$ cat config.mk
export PLATFORM = asap7
export DESIGN_NAME = spi_controller
export DESIGN_NICKNAME = d
export VERILOG_FILES = /design/src/rtl/spi_controller.sv
export SDC_FILE = /design/constraint.sdc
export NUM_CORES = 1
export LEC_CHECK = 0
export BUFFER_PORTS_ARGS = -buffer_cell BUFx2_ASAP7_75t_R
export CAP_MARGIN = 20
export CORE_MARGIN = 0.75
export CORE_UTILIZATION = 35
export CORNER = WC
export DETAILED_ROUTE_END_ITERATION = 8
export HOLD_SLACK_MARGIN = 5.0
export SYNTH_ARGS = -nofsm -noshare
export SYNTH_HDL_FRONTEND = slang
export SYNTH_SLANG_ARGS = --single-unit
$ cat constraint.sdc
# times in ps, capacitances in fF
create_clock -name clk -period 1210 [get_ports clk]
set_clock_uncertainty 20 [all_clocks]
set_input_delay 0 -clock clk [delete_from_list [all_inputs] [get_ports clk]]
set_output_delay 0 -clock clk [all_outputs]
set_load 2 [all_outputs]
$ cat src/rtl/spi_controller.sv
// spi_controller: initiator for the write-only SPI register link.
// Each accepted request becomes one 16-bit SPI mode-0 frame, MSB first:
//   bit 15 = 1 (write), bits 14:8 = register address, bits 7:0 = data.
// Optional feature macro: SPI_CTRL_ADDR_CHECK_EN. When defined, requests
// whose address is above 7'h04 are accepted but dropped: no frame is sent
// and err pulses for one cycle. When undefined, every address is sent and
// err is tied to 0.
//
// Request handshake: a request transfers on a rising clk edge where
// req_valid and req_ready are both high. req_addr/req_data are sampled only
// on that edge. req_ready is high only while idle, so requests presented
// during a frame or the inter-frame gap wait (nothing is queued).
//
// Every output comes straight from a flop. The flops are loaded from the
// next-state decode, so outputs change on the same edge as the state.
module spi_controller #(
  parameter int HALF_PERIOD = 4,
  parameter int GAP_CYCLES  = 4
) (
  input  logic       clk,
  input  logic       rst,
  input  logic       req_valid,
  output logic       req_ready,
  input  logic [6:0] req_addr,
  input  logic [7:0] req_data,
  output logic       busy,
  output logic       done,
  output logic       err,
  output logic       sclk,
  output logic       ncs,
  output logic       copi,
  output logic [2:0] dbg_state
);

  typedef enum logic [2:0] {
    ST_IDLE    = 3'd0,
    ST_SETUP   = 3'd1,
    ST_SCLK_HI = 3'd2,
    ST_SCLK_LO = 3'd3,
    ST_HOLD    = 3'd4,
    ST_GAP     = 3'd5
  } state_t;

  localparam int PW = (HALF_PERIOD > 1) ? $clog2(HALF_PERIOD) : 1;
  localparam int GW = (GAP_CYCLES > 1) ? $clog2(GAP_CYCLES) : 1;
  localparam logic [PW-1:0] PH_LAST  = PW'(HALF_PERIOD - 1);
  localparam logic [GW-1:0] GAP_LAST = GW'(GAP_CYCLES - 1);

  // State and datapath registers
  state_t        r_state;
  logic [PW-1:0] r_phase;
  logic [GW-1:0] r_gap;
  logic [3:0]    r_bit;
  logic [15:0]   r_shift;

  // Output registers
  logic r_ready;
  logic r_busy;
  logic r_done;
  logic r_sclk;
  logic r_ncs;
  logic r_copi;

  // Next-state values
  state_t        w_state_nxt;
  logic [PW-1:0] w_phase_nxt;
  logic [GW-1:0] w_gap_nxt;
  logic [3:0]    w_bit_nxt;
  logic [15:0]   w_shift_nxt;
  logic          w_done_nxt;
  logic          w_ready_nxt;
  logic          w_sclk_nxt;
  logic          w_ncs_nxt;
  logic          w_copi_nxt;
  logic          w_in_frame;

  logic w_hs;
  logic w_bad_addr;
  logic w_phase_last;
  logic w_gap_last;

  assign w_hs         = req_valid & r_ready;
  assign w_phase_last = (r_phase == PH_LAST);
  assign w_gap_last   = (r_gap == GAP_LAST);

`ifdef SPI_CTRL_ADDR_CHECK_EN
  // Only registers 0x00..0x04 exist in the peripheral.
  assign w_bad_addr = (req_addr > 7'h04);
`else
  assign w_bad_addr = 1'b0;
`endif

  // Next-state, counter and output decode
  always_comb begin
    w_state_nxt = r_state;
    w_phase_nxt = r_phase;
    w_gap_nxt   = r_gap;
    w_bit_nxt   = r_bit;
    w_shift_nxt = r_shift;
    w_done_nxt  = 1'b0;

    case (r_state)
      ST_IDLE: begin
        w_phase_nxt = '0;
        w_gap_nxt   = '0;
        if (w_hs && !w_bad_addr) begin
          w_state_nxt = ST_SETUP;
          w_shift_nxt = {1'b1, req_addr, req_data};
          w_bit_nxt   = 4'd15;
        end
      end

      // nCS low with bit 15 on COPI before the first SCLK rise
      ST_SETUP: begin
        if (w_phase_last) begin
          w_state_nxt = ST_SCLK_HI;
          w_phase_nxt = '0;
        end else begin
          w_phase_nxt = r_phase + PW'(1);
        end
      end

      // Peripheral samples COPI on entry to this phase
      ST_SCLK_HI: begin
        if (w_phase_last) begin
          w_phase_nxt = '0;
          if (r_bit == 4'd0) begin
            w_state_nxt = ST_HOLD;
          end else begin
            w_state_nxt = ST_SCLK_LO;
            w_bit_nxt   = r_bit - 4'd1;
            w_shift_nxt = {r_shift[14:0], 1'b0};
          end
        end else begin
          w_phase_nxt = r_phase + PW'(1);
        end
      end

      // COPI moved to the next bit on entry; held for the whole low phase
      ST_SCLK_LO: begin
        if (w_phase_last) begin
          w_state_nxt = ST_SCLK_HI;
          w_phase_nxt = '0;
        end else begin
          w_phase_nxt = r_phase + PW'(1);
        end
      end

      // Keep bit 0 stable after the last rise before releasing nCS
      ST_HOLD: begin
        if (w_phase_last) begin
          w_state_nxt = ST_GAP;
          w_phase_nxt = '0;
          w_gap_nxt   = '0;
          w_done_nxt  = 1'b1;
        end else begin
          w_phase_nxt = r_phase + PW'(1);
        end
      end

      // nCS high; the peripheral commits the frame on this rising edge
      ST_GAP: begin
        if (w_gap_last) begin
          w_state_nxt = ST_IDLE;
          w_gap_nxt   = '0;
        end else begin
          w_gap_nxt = r_gap + GW'(1);
        end
      end

      default: begin
        w_state_nxt = ST_IDLE;
        w_phase_nxt = '0;
        w_gap_nxt   = '0;
      end
    endcase

    w_in_frame  = (w_state_nxt == ST_SETUP)   || (w_state_nxt == ST_SCLK_HI) ||
                  (w_state_nxt == ST_SCLK_LO) || (w_state_nxt == ST_HOLD);
    w_ncs_nxt   = ~w_in_frame;
    w_sclk_nxt  = (w_state_nxt == ST_SCLK_HI);
    w_copi_nxt  = w_in_frame & w_shift_nxt[15];
    // A dropped request still takes req_ready low for the cycle after it.
    w_ready_nxt = (w_state_nxt == ST_IDLE) && !(w_hs && w_bad_addr);
  end

  // State, counters and registered outputs
  always_ff @(posedge clk or posedge rst) begin
    if (rst) begin
      r_state <= ST_IDLE;
      r_phase <= '0;
      r_gap   <= '0;
      r_bit   <= 4'd0;
      r_shift <= 16'h0000;
      r_ready <= 1'b1;
      r_busy  <= 1'b0;
      r_done  <= 1'b0;
      r_sclk  <= 1'b0;
      r_ncs   <= 1'b1;
      r_copi  <= 1'b0;
    end else begin
      r_state <= w_state_nxt;
      r_phase <= w_phase_nxt;
      r_gap   <= w_gap_nxt;
      r_bit   <= w_bit_nxt;
      r_shift <= w_shift_nxt;
      r_ready <= w_ready_nxt;
      r_busy  <= ~w_ready_nxt;
      r_done  <= w_done_nxt;
      r_sclk  <= w_sclk_nxt;
      r_ncs   <= w_ncs_nxt;
      r_copi  <= w_copi_nxt;
    end
  end

`ifdef SPI_CTRL_ADDR_CHECK_EN
  logic r_err;

  // One-cycle pulse for each dropped out-of-range request
  always_ff @(posedge clk or posedge rst) begin
    if (rst) begin
      r_err <= 1'b0;
    end else begin
      r_err <= (r_state == ST_IDLE) && w_hs && w_bad_addr;
    end
  end

  assign err = r_err;
`else
  assign err = 1'b0;
`endif

  assign req_ready = r_ready;
  assign busy      = r_busy;
  assign done      = r_done;
  assign sclk      = r_sclk;
  assign ncs       = r_ncs;
  assign copi      = r_copi;
  assign dbg_state = r_state;

endmodule

==> impl_results.md, run 1 <==
* Critical path peak fanout at 19
* Setup TNS at 0 ps
* Switching part of the total power at 0.285
* Ys Warns at 1
* Required time of the critical path at 1240 ps
* Final min period at 529 ps
* First-pass iteration count of the detailed router at 3
* IR drop worst, VDD at 0.308 mV
* I/O Pins at 28
* Worst Path Class, Setup: flip-flop to flip-flop
* Internal Power at 0.0258 mW
* CP Capture Type: flip-flop
* Initial Util at 0.366
* Syn Std Cell Area at 24.8 um^2
* RSZ-0062 raised after global routing: false
* CP max stage cell: DFFASRHQNx1
* Vias at 1837
* Outcome: complete, no violations
* Share of cells above drive strength 1 at 0.437
* CP Cell Sequence: NAND2x1 > OR4x1 > INVx1 > AO221x1
* Tcrit/Tclk final at 0.437
* Vias per std cell at 5.45
* First-pass GRT wire length at 734 um
* CTS H-tree depth at 2
* Fmax at 1890 MHz
* GRT busiest layer: M2
* Gr ovfl total at 0
* Main area contributors after synthesis: DFFASRHQNx1 (50%), AO221x1 (8.8%), AND2x2 (6.3%)
* Wl on M2 at 177 um
* Slew at the pin closest to its max-slew limit at 208 ps
* #FFs+latches synth at 33
* CTS root buffer: BUFx2
* Worst min path class: input pin to asynchronous set/reset pin
* Vias in the first global route at 1764
* M4 Use GR at 0.0178
* Hold Violations, Final at 0
* DR WL M3 at 215 um
* Nets@finish at 294
* Lkg Pwr at 381 nW
* M4 routed WL at 27 um
* Crit path DAT at 559 ps
* Post-DP HPWL at 293 um
* Clock-pin slew on the worst setup and hold paths at 49 ps
* Top cell type by total area after synthesis: DFFASRHQNx1
* M2 GRT Util at 0.128
* Routability congestion estimate from global placement at 0.521
* First DRT Iteration DRCs at 90
* Fin util at 0.498
* Slew headroom at 0.351
* Sequential share of the synthesized area at 0.504
* # DRC at 0
* # rows at 30
* Ant diodes at 0
* WL final at 441 um
* Core footprint at 67.8 um^2
* Pin count of the biggest net entering global routing at 32
* Clock Sink Count at 33
* Clock share of power at 0.486
* Commonest non-fill, non-tap cell in the layout: BUFx2
* Synth Instances at 167
* Sequential share of power at 0.406
* DR WL/cell at 1.31 um
* Final setup fails at 0
* Die area at 98.4 um^2
* Post-route ant nets at 0
* CTS Buffer Depth at 2
* Netlist cell types at 33
* Mean Syn Cell Area at 0.149 um^2
* Setup crit start kind: flip-flop
* Port Buffers at 26
* Die width at 9.92 um
* Pins Over Slew Limit at 0
* M3 Use GR at 0.113
* Commonest cells after routing, fill and taps aside: BUFx2 (84), DFFASRHQNx1 (33), TIEHIx1 (33), INVx1 (30), AND2x2 (18)
* P per Cell Area at 1080 mW/mm^2
* Clock latency on the worst-skew pair at 77 ps
* Die H at 9.92 um
* MaxCap Viol Count at 0
* Largest stage delay, worst path at 164 ps
* Crit path max-delay family: flip-flops
* Post-CTS Resized at 0
* Area Overhead vs Synth at 36.2%
* Comb power frac at 0.108
* Bufs and invs on worst path at 1
* Total GRT Usage at 0.0584
* Most used DFF post-synth: DFFASRHQNx1
* Synth top area share at 0.504
* P_sw at 0.0104 mW
* CTS tree: done
* Ys async rst share at 1.00
* CTS buffer count at 5
[cell families (layout without fill, tap and decap cells)]
family          Yosys count  after routing  synth area share
other cells               2             34           0.00353
simple gates             51             51             0.196
flops                    33             33             0.504
compound gates           38             38             0.198
buf+inv                  42            120            0.0917
xor+xnor                  1              1           0.00646
[worst reg2reg max path, stage by stage (launching register included)]
cell and delay [ps]:
DFFASRHQNx1 164, NAND2x1 44, OR4x1 91, INVx1 107
AO221x1 76
[per-stage QoR]
step | power [mW] | hold slack [ps] | cell area, um^2 | setup slack [ps] | cells
after CTS | 0.0368 | 5.19 | 33.4 | 682 | 332
after floorplan | 0.0166 | -8.39 | 26.2 | 738 | 199
after global placement | 0.0174 | 18.6 | 29.1 | 698 | 276
final | 0.0366 | 22.4 | 33.8 | 681 | 337
after detailed placement | 0.0174 | 18.5 | 29.1 | 689 | 276
after global routing | 0.0380 | 19.1 | 33.8 | 666 | 337
[synthesized netlist by cell type, types with 2 or more instances]
library cell  count
INVx2             2
NAND2x1           6
AO21x1            5
AO221x1          15
INVx1            31
AND4x1            4
OR4x1             2
AND3x1            9
OR2x2             3
BUFx3             2
BUFx2             5
DFFASRHQNx1      33
NOR2x1            5
OA21x2            4
AOI21x1           6
AND2x2           18
[cell type report]
class	instances	area (um^2)
Multi-Input combinational cell	90	9.94
Inverter	33	1.49
Clock buffer	7	0.773
Clock inverter	1	0.0875
Fill cell	396	34.0
Sequential cell	33	12.5
Timing Repair Buffer	79	5.76
Tap cell	60	1.75
Tie cell	34	1.49
[registers in the layout (all words and copies together), names as in the netlist]
register	count
busy	1
r_shift	16
r_phase	2
r_gap	2
dbg_state	3
done	1
req_ready	1
ncs	1
copi	1
r_bit	4
sclk	1
[path summary, 6_finish.rpt]
check | cells after the start | startpoint | slack (ps) | endpoint
min in group clk | 6 | req_valid | 24 | r_bit[1]$_DFFE_PP0P_
setup / recovery | 4 | dbg_state[2]$_DFF_PP0_ | 681 | r_shift[7]$_DFFE_PP0P_
hold reg to reg | 1 | r_bit[3]$_DFFE_PP0P_ | 68 | r_bit[3]$_DFFE_PP0P_
max in group asynchronous | 8 | rst | 998 | r_bit[3]$_DFFE_PP0P_
setup reg to reg | 4 | dbg_state[2]$_DFF_PP0_ | 681 | r_shift[7]$_DFFE_PP0P_
hold / removal | 7 | rst | 22 | ncs$_DFF_PP1_
[power by group through the flow]
stage | clock, mW | sequential [mW] | combinational [mW]
after floorplan | 0 | 0.0154 | 0.00126
after global placement | 0 | 0.0154 | 0.00207
after detailed placement | 0 | 0.0154 | 0.00207
after CTS | 0.0182 | 0.0148 | 0.00371
after global routing | 0.0190 | 0.0148 | 0.00424
final | 0.0178 | 0.0148 | 0.00394
[layer usage]
layer | vias up | part of all wire
M3 | 72 | 0.49
M5 | 0 | 0.048
M7 | - | 0
M1 | 744 | -
M2 | 994 | 0.40
M4 | 27 | 0.061
M6 | 0 | 0
[what timing repair did]
action                                 4_1_cts  5_1_grt
setup endpoints to repair                    0        0
hold buffers                                48        5
endpoints found under the hold margin       52        5
setup buffers                                0        0
(Power assumes the default switching activity.)
==> run 2, diff against run 1 <==
==> constraint.sdc (replaced) <==
# times in ps, capacitances in fF
create_clock -name clk -period 518 [get_ports clk]
set_clock_uncertainty 20 [all_clocks]
set_input_delay 0 -clock clk [delete_from_list [all_inputs] [get_ports clk]]
set_output_delay 0 -clock clk [all_outputs]
set_load 2 [all_outputs]
==> impl_results.md, run 2 (synthesis results as in run 1) <==
* IR drop worst, VDD at 0.721 mV (was 0.308 mV)
* Fillers at 386 (was 396)
* Total GRT Usage at 0.0585 (was 0.0584)
* Die area at 98.4 um^2 (unchanged)
* M2 GRT Util at 0.128 (about the same)
* CP max stage cell: DFFASRHQNx1 (unchanged)
* DP Cell Count at 282 (was 276)
* DR WL/cell at 1.35 um (was 1.31 um)
* CTS Buffer Depth at 2 (unchanged)
* Die H at 9.92 um (unchanged)
* Area of the multi-input gates at 9.94 um^2 (unchanged)
* Critical path peak fanout at 19 (unchanged)
* RSZ-0062 raised after global routing: false (unchanged)
* Clock-pin slew on the worst setup and hold paths at 48 ps (was 49 ps)
* CP Cell Sequence: OR2x6 > OR4x1 > INVx1 > BUFx2 > AO221x1 (was NAND2x1 > OR4x1 > INVx1 > AO221x1)
* Largest reg by FF count: r_shift (unchanged)
* RR Endpoint: r_shift[10]$_DFFE_PP0P_ (was r_shift[7]$_DFFE_PP0P_)
* Die width at 9.92 um (unchanged)
* Sequential share of power at 0.444 (was 0.406)
* Fin util at 0.495 (was 0.498)
* First-pass iteration count of the detailed router at 4 (was 3)
* Vias at 1874 (was 1837)
* # rows at 30 (unchanged)
* Post-CTS Resized at 0 (unchanged)
* First-pass GRT wire length at 737 um (was 734 um)
* Area Overhead vs Synth at 35.2% (was 36.2%)
* Pin count of the biggest net entering global routing at 34 (was 32)
* Slew headroom at 0.305 (was 0.351)
* Clock Sink Count at 33 (unchanged)
* Post-DP HPWL at 305 um (was 293 um)
* M3 Use GR at 0.114 (was 0.113)
* WL final at 453 um (was 441 um)
* CTS root buffer: BUFx2 (unchanged)
* Initial Util at 0.366 (unchanged)
* Max FFs per register at 16 (unchanged)
* Vias per std cell at 5.58 (was 5.45)
* Setup TNS at 0 ps (unchanged)
* P_sw at 0.0234 mW (was 0.0104 mW)
* Commonest cells after routing, fill and taps aside: BUFx2 (84), DFFASRHQNx1 (33), TIEHIx1 (33), INVx1 (30), AND2x2 (18) (unchanged)
* CTS H-tree depth at 2 (unchanged)
* M4 Use GR at 0.0182 (was 0.0178)
* Pins Over Slew Limit at 0 (unchanged)
* CTS buffer count at 5 (unchanged)
* Fmax at 2200 MHz (was 1890 MHz)
* Worst min path class: input pin to asynchronous set/reset pin (unchanged)
* Nets@finish at 293 (was 294)
* Switching part of the total power at 0.301 (was 0.285)
* Core footprint at 67.8 um^2 (unchanged)
* Clock share of power at 0.440 (was 0.486)
* # DRC at 0 (unchanged)
* GRT busiest layer: M2 (unchanged)
* Gr ovfl total at 0 (unchanged)
* Origin of the critical flop-to-flop path: r_phase[1]$_DFFE_PP0N_ (was dbg_state[2]$_DFF_PP0_)
* Reg2reg path depth at 5 (was 4)
* Lkg Pwr at 369 nW (was 381 nW)
* CP Capture Type: flip-flop (unchanged)
* Slew at the pin closest to its max-slew limit at 222 ps (was 208 ps)
* Hold Violations, Final at 0 (unchanged)
* MaxCap Viol Count at 0 (unchanged)
* Worst Path Class, Setup: flip-flop to flip-flop (unchanged)
* R2R Setup Slk at 63 ps (was 681 ps)
* Tcrit/Tclk final at 0.878 (was 0.437)
* Register area at 12.5 um^2 (unchanged)
* Post-route ant nets at 0 (unchanged)
* Final Non-Filler Cells at 336 (was 337)
* Largest stage delay, worst path at 120 ps (was 164 ps)
* Outcome: complete, no violations (unchanged)
* Ant diodes at 0 (unchanged)
* Share of cells above drive strength 1 at 0.435 (was 0.437)
* Required time of the critical path at 548 ps (was 1240 ps)
* Commonest non-fill, non-tap cell in the layout: BUFx2 (unchanged)
* Crit path DAT at 484 ps (was 559 ps)
* Comb power frac at 0.116 (was 0.108)
* Final setup fails at 0 (unchanged)
* First DRT Iteration DRCs at 75 (was 90)
* Clock latency on the worst-skew pair at 76 ps (was 77 ps)
* P per Cell Area at 2320 mW/mm^2 (was 1080 mW/mm^2)
* CTS tree: done (unchanged)
* Vias in the first global route at 1756 (was 1764)
* Internal Power at 0.0541 mW (was 0.0258 mW)
* Final min period at 455 ps (was 529 ps)
* Port Buffers at 26 (unchanged)
* I/O Pins at 28 (unchanged)
* Routability congestion estimate from global placement at 0.503 (was 0.521)
* Setup crit start kind: flip-flop (unchanged)
## run 2: changes by cell type in the layout (fill, tap and decap cells not counted), sizes merged
cell / change
BUF: -1
## run 2: area by class of cell
class	instances	share of cell area
flip-flops and latches	33	0.373
multi-input cells	90	0.296
repair buffers	78	0.169
well taps	60	0.0522
inverters	33	0.0443
tie cells	34	0.0443
clock buffers	7	0.0183
clock inverters	1	0.00217
## run 2: metrics by stage
| stage | setup WS [ps] | hold WS [ps] | area (um^2) | power, mW |
|---|---|---|---|---|
| 2_1_floorplan | 46.3 | -8.39 | 26.2 | 0.0384 |
| 3_3_place_gp | 71.0 | 18.4 | 29.5 | 0.0403 |
| 3_5_place_dp | 65.9 | 18.0 | 29.5 | 0.0403 |
| 4_1_cts | 60.2 | 5.81 | 32.7 | 0.0774 |
| 5_1_grt | 44.8 | 5.18 | 33.5 | 0.0813 |
| 6_report | 63.4 | 2.83 | 33.5 | 0.0779 |
## run 2: worst max-delay path, delay by kind of cell, from the launching register on
family	cells	cell delay [ps]
buffers and inverters	2	88
and+or+nand+nor	2	139
AOI/OAI and AO/OA	1	58
DFF	1	120
## run 2: power by group through the flow
stage / Sequential, mW / Combinational [mW] / Clock, mW
6_report: 0.0346 / 0.00899 / 0.0343
5_1_grt: 0.0346 / 0.00961 / 0.0371
4_1_cts: 0.0346 / 0.00783 / 0.0350
3_5_place_dp: 0.0358 / 0.00451 / 0
3_3_place_gp: 0.0358 / 0.00450 / 0
2_1_floorplan: 0.0358 / 0.00265 / 0
## run 2: per-layer routing
| metal | routed length, um | part of all wire |
|---|---|---|
| M3 | 226 | 0.50 |
| M4 | 30 | 0.066 |
| M5 | 21 | 0.046 |
| M6 | 0 | 0 |
| M2 | 174 | 0.38 |
| M7 | 0 | 0 |
## run 2: worst max path at each step
stage	start	to	slack [ps]	depth (start not counted)
6_report	r_phase[1]$_DFFE_PP0N_	r_shift[10]$_DFFE_PP0P_	63	5
5_1_grt	r_phase[1]$_DFFE_PP0N_	r_shift[12]$_DFFE_PP0P_	45	5
4_1_cts	r_phase[1]$_DFFE_PP0N_	r_shift[5]$_DFFE_PP0P_	60	5
3_5_place_dp	r_phase[1]$_DFFE_PP0N_	r_shift[13]$_DFFE_PP0P_	66	5
3_3_place_gp	r_phase[1]$_DFFE_PP0N_	r_shift[8]$_DFFE_PP0P_	71	5
2_1_floorplan	r_phase[0]$_DFFE_PP0N_	r_bit[0]$_DFFE_PP0P_	46	6
## run 2: what timing repair did
action / CTS / global route
endpoints found under the hold margin: 50 / 11
hold buffers: 35 / 11
setup buffers: 0 / 0
==> run 3, diff against run 2 <==
--- a/config.mk
+++ b/config.mk
@@ -8,10 +8,11 @@
 export BUFFER_PORTS_ARGS = -buffer_cell BUFx2_ASAP7_75t_R
 export CAP_MARGIN = 20
 export CORE_MARGIN = 0.75
-export CORE_UTILIZATION = 35
+export CORE_UTILIZATION = 50
 export CORNER = WC
 export DETAILED_ROUTE_END_ITERATION = 8
 export HOLD_SLACK_MARGIN = 5.0
+export PLACE_DENSITY = 0.7
 export SYNTH_ARGS = -nofsm -noshare
 export SYNTH_HDL_FRONTEND = slang
 export SYNTH_SLANG_ARGS = --single-unit
==> impl_results.md, run 3 (synthesis results as in run 1) <==
* Wl on M2 at 167 um (was 174 um)
* Hold Violations, Final at 0 (unchanged)
* # DRC at 0 (unchanged)
* Pins Over Slew Limit at 0 (unchanged)
* Vias in the first global route at 1805 (was 1756)
* Post-route ant nets at 0 (unchanged)
* Outcome: complete, no violations (unchanged)
* Initial Util at 0.524 (was 0.366)
* CP Cell Sequence: OR2x6 > OR4x1 > INVx1 > AO221x1 (was OR2x6 > OR4x1 > INVx1 > BUFx2 > AO221x1)
* Final non-filler cell area at 33.5 um^2 (about the same)
* Reg2reg path depth at 4 (was 5)
* I/O Pins at 28 (unchanged)
* Slew headroom at 0.446 (was 0.305)
* Max FFs per register at 16 (unchanged)
* Sequential share of power at 0.408 (was 0.444)
* # rows at 25 (was 30)
* WL final at 450 um (was 453 um)
* Place WS at 40.6 ps (was 65.9 ps)
* Clock-pin slew on the worst setup and hold paths at 49 ps (was 48 ps)
* MaxCap Viol Count at 0 (unchanged)
* CTS tree: done (unchanged)
* Largest reg by FF count: r_shift (unchanged)
* Clock latency on the worst-skew pair at 78 ps (was 76 ps)
* P_sw at 0.0243 mW (was 0.0234 mW)
* M4 routed WL at 42 um (was 30 um)
* Worst Setup SP: r_phase[1]$_DFFE_PP0N_ (unchanged)
* Core footprint at 47.4 um^2 (was 67.8 um^2)
* CTS root buffer: BUFx2 (unchanged)
* Setup TNS at 0 ps (unchanged)
* RSZ-0062 raised after global routing: false (unchanged)
* Post-cts hold buffer count at 42 (was 35)
* Crit path DAT at 512 ps (was 484 ps)
* Pin count of the biggest net entering global routing at 24 (was 34)
* Routability congestion estimate from global placement at 0.520 (was 0.503)
* Crit path max-delay family: simple AND/OR/NAND/NOR gates (unchanged)
* DR WL/cell at 1.38 um (was 1.35 um)
* Gr ovfl total at 0 (unchanged)
* Setup crit start kind: flip-flop (unchanged)
* Die H at 8.54 um (was 9.92 um)
* Share of cells above drive strength 1 at 0.437 (was 0.435)
* Largest stage delay, worst path at 121 ps (was 120 ps)
* Fmax at 2070 MHz (was 2200 MHz)
* Ant diodes at 0 (unchanged)
* R2R Setup Slk at 34 ps (was 63 ps)
* Clock share of power at 0.489 (was 0.440)
* Switching part of the total power at 0.287 (was 0.301)
* RR Endpoint: r_shift[4]$_DFFE_PP0P_ (was r_shift[10]$_DFFE_PP0P_)
* CTS buffer count at 5 (unchanged)
* Crit path capture: r_shift[4]$_DFFE_PP0P_ (was r_shift[10]$_DFFE_PP0P_)
* Slew at the pin closest to its max-slew limit at 177 ps (was 222 ps)
* Critical path peak fanout at 19 (unchanged)
* Fin util at 0.707 (was 0.495)
* First DRT Iteration DRCs at 72 (was 75)
* P per Cell Area at 2530 mW/mm^2 (was 2320 mW/mm^2)
* Critical path depth at 4 (was 5)
* Clock Sink Count at 33 (unchanged)
* Final min period at 484 ps (was 455 ps)
* Origin of the critical flop-to-flop path: r_phase[1]$_DFFE_PP0N_ (unchanged)
* Area Overhead vs Synth at 35.0% (was 35.2%)
* Commonest cells after routing, fill and taps aside: BUFx2 (84), DFFASRHQNx1 (33), TIEHIx1 (33), INVx1 (30), AND2x2 (18) (unchanged)
* Internal Power at 0.0601 mW (was 0.0541 mW)
* Post-DP HPWL at 309 um (was 305 um)
* DR WL M3 at 227 um (was 226 um)
* First-pass GRT wire length at 751 um (was 737 um)
* Final WS setup at 33.8 ps (was 63.4 ps)
* Vias at 1872 (was 1874)
* Comb power frac at 0.103 (was 0.116)
* CTS H-tree depth at 2 (unchanged)
* Total design power at 0.0848 mW (was 0.0779 mW)
* First-pass iteration count of the detailed router at 3 (was 4)
* Required time of the critical path at 545 ps (was 548 ps)
* Placement-stage cell area at 29.2 um^2 (was 29.5 um^2)
* CP Capture Type: flip-flop (unchanged)
* Total GRT Usage at 0.0842 (was 0.0585)
* Post-CTS Resized at 0 (unchanged)
* Final setup fails at 0 (unchanged)
* Nets@finish at 294 (was 293)
* Setup Buffers After CTS at 0 (unchanged)
* Bufs and invs on worst path at 1 (was 2)
* CP max stage cell: DFFASRHQNx1 (unchanged)
* Die width at 8.54 um (was 9.92 um)
* CTS Buffer Depth at 2 (unchanged)
* Port Buffers at 26 (unchanged)
* Commonest non-fill, non-tap cell in the layout: BUFx2 (unchanged)
* Lkg Pwr at 380 nW (was 369 nW)
* Vias per std cell at 5.72 (was 5.58)
* Worst min path class: input pin to flip-flop (was input pin to asynchronous set/reset pin)
* Die area at 73.0 um^2 (was 98.4 um^2)
* Tcrit/Tclk final at 0.935 (was 0.878)
* Worst Path Class, Setup: flip-flop to flip-flop (unchanged)
* IR drop worst, VDD at 1.12 mV (was 0.721 mV)
[run 3: cell types whose count changed in the layout (fill, tap and decap cells not counted), sizes merged]
cell  change
BUF       +1
[run 3: area by class of cell]
cell class              instances  area [um^2]
flip-flops and latches         33         12.5
well taps                      50         1.46
tie cells                      34         1.49
clock buffers                   7        0.773
repair buffers                 79         5.76
clock inverters                 1       0.0875
multi-input cells              90         9.94
fillers                       246         13.9
inverters                      33         1.49
[run 3: metrics by stage]
step | std cells | hold slack [ps]
3_3_place_gp | 272 | 18.7
6_report | 327 | 9.84
4_1_cts | 322 | 5.46
5_1_grt | 327 | 5.27
3_5_place_dp | 272 | 18.7
2_1_floorplan | 199 | -8.39
[run 3: power by group through the flow]
stage | clock, mW | combinational [mW] | sequential (mW)
2_1_floorplan | 0 | 0.00265 | 0.0358
3_3_place_gp | 0 | 0.00445 | 0.0358
3_5_place_dp | 0 | 0.00449 | 0.0358
4_1_cts | 0.0420 | 0.00816 | 0.0346
5_1_grt | 0.0439 | 0.00933 | 0.0346
6_report | 0.0415 | 0.00873 | 0.0346
[run 3: worst register-to-register path, delay by kind of cell, from the launching register on]
family	cells	stage delay, ps
DFF	1	121
AOI/OAI and AO/OA	1	73
buffers and inverters	1	101
and+or+nand+nor	2	140
[run 3: metal layers]
metal,GRT usage,vias up,share of wire
M1,-,744,-
M2,0.200,1012,0.37
M3,0.164,97,0.50
M4,0.0261,19,0.093
M5,0.0230,0,0.029
M6,0,0,0
M7,0,-,0
[run 3: worst min-delay path by stage]
stage                      startpoint                 endpoint  slack (ps)  cells after the start
final                     req_data[2]   r_shift[2]$_DFFE_PP0P_          10                      5
after global routing      req_data[2]   r_shift[2]$_DFFE_PP0P_           5                      5
after CTS                 req_addr[4]  r_shift[12]$_DFFE_PP0P_           5                      5
after detailed placement  req_data[0]   r_shift[0]$_DFFE_PP0P_          19                      2
after global placement    req_data[0]   r_shift[0]$_DFFE_PP0P_          19                      2
after floorplan           req_data[0]   r_shift[0]$_DFFE_PP0P_          -8                      1
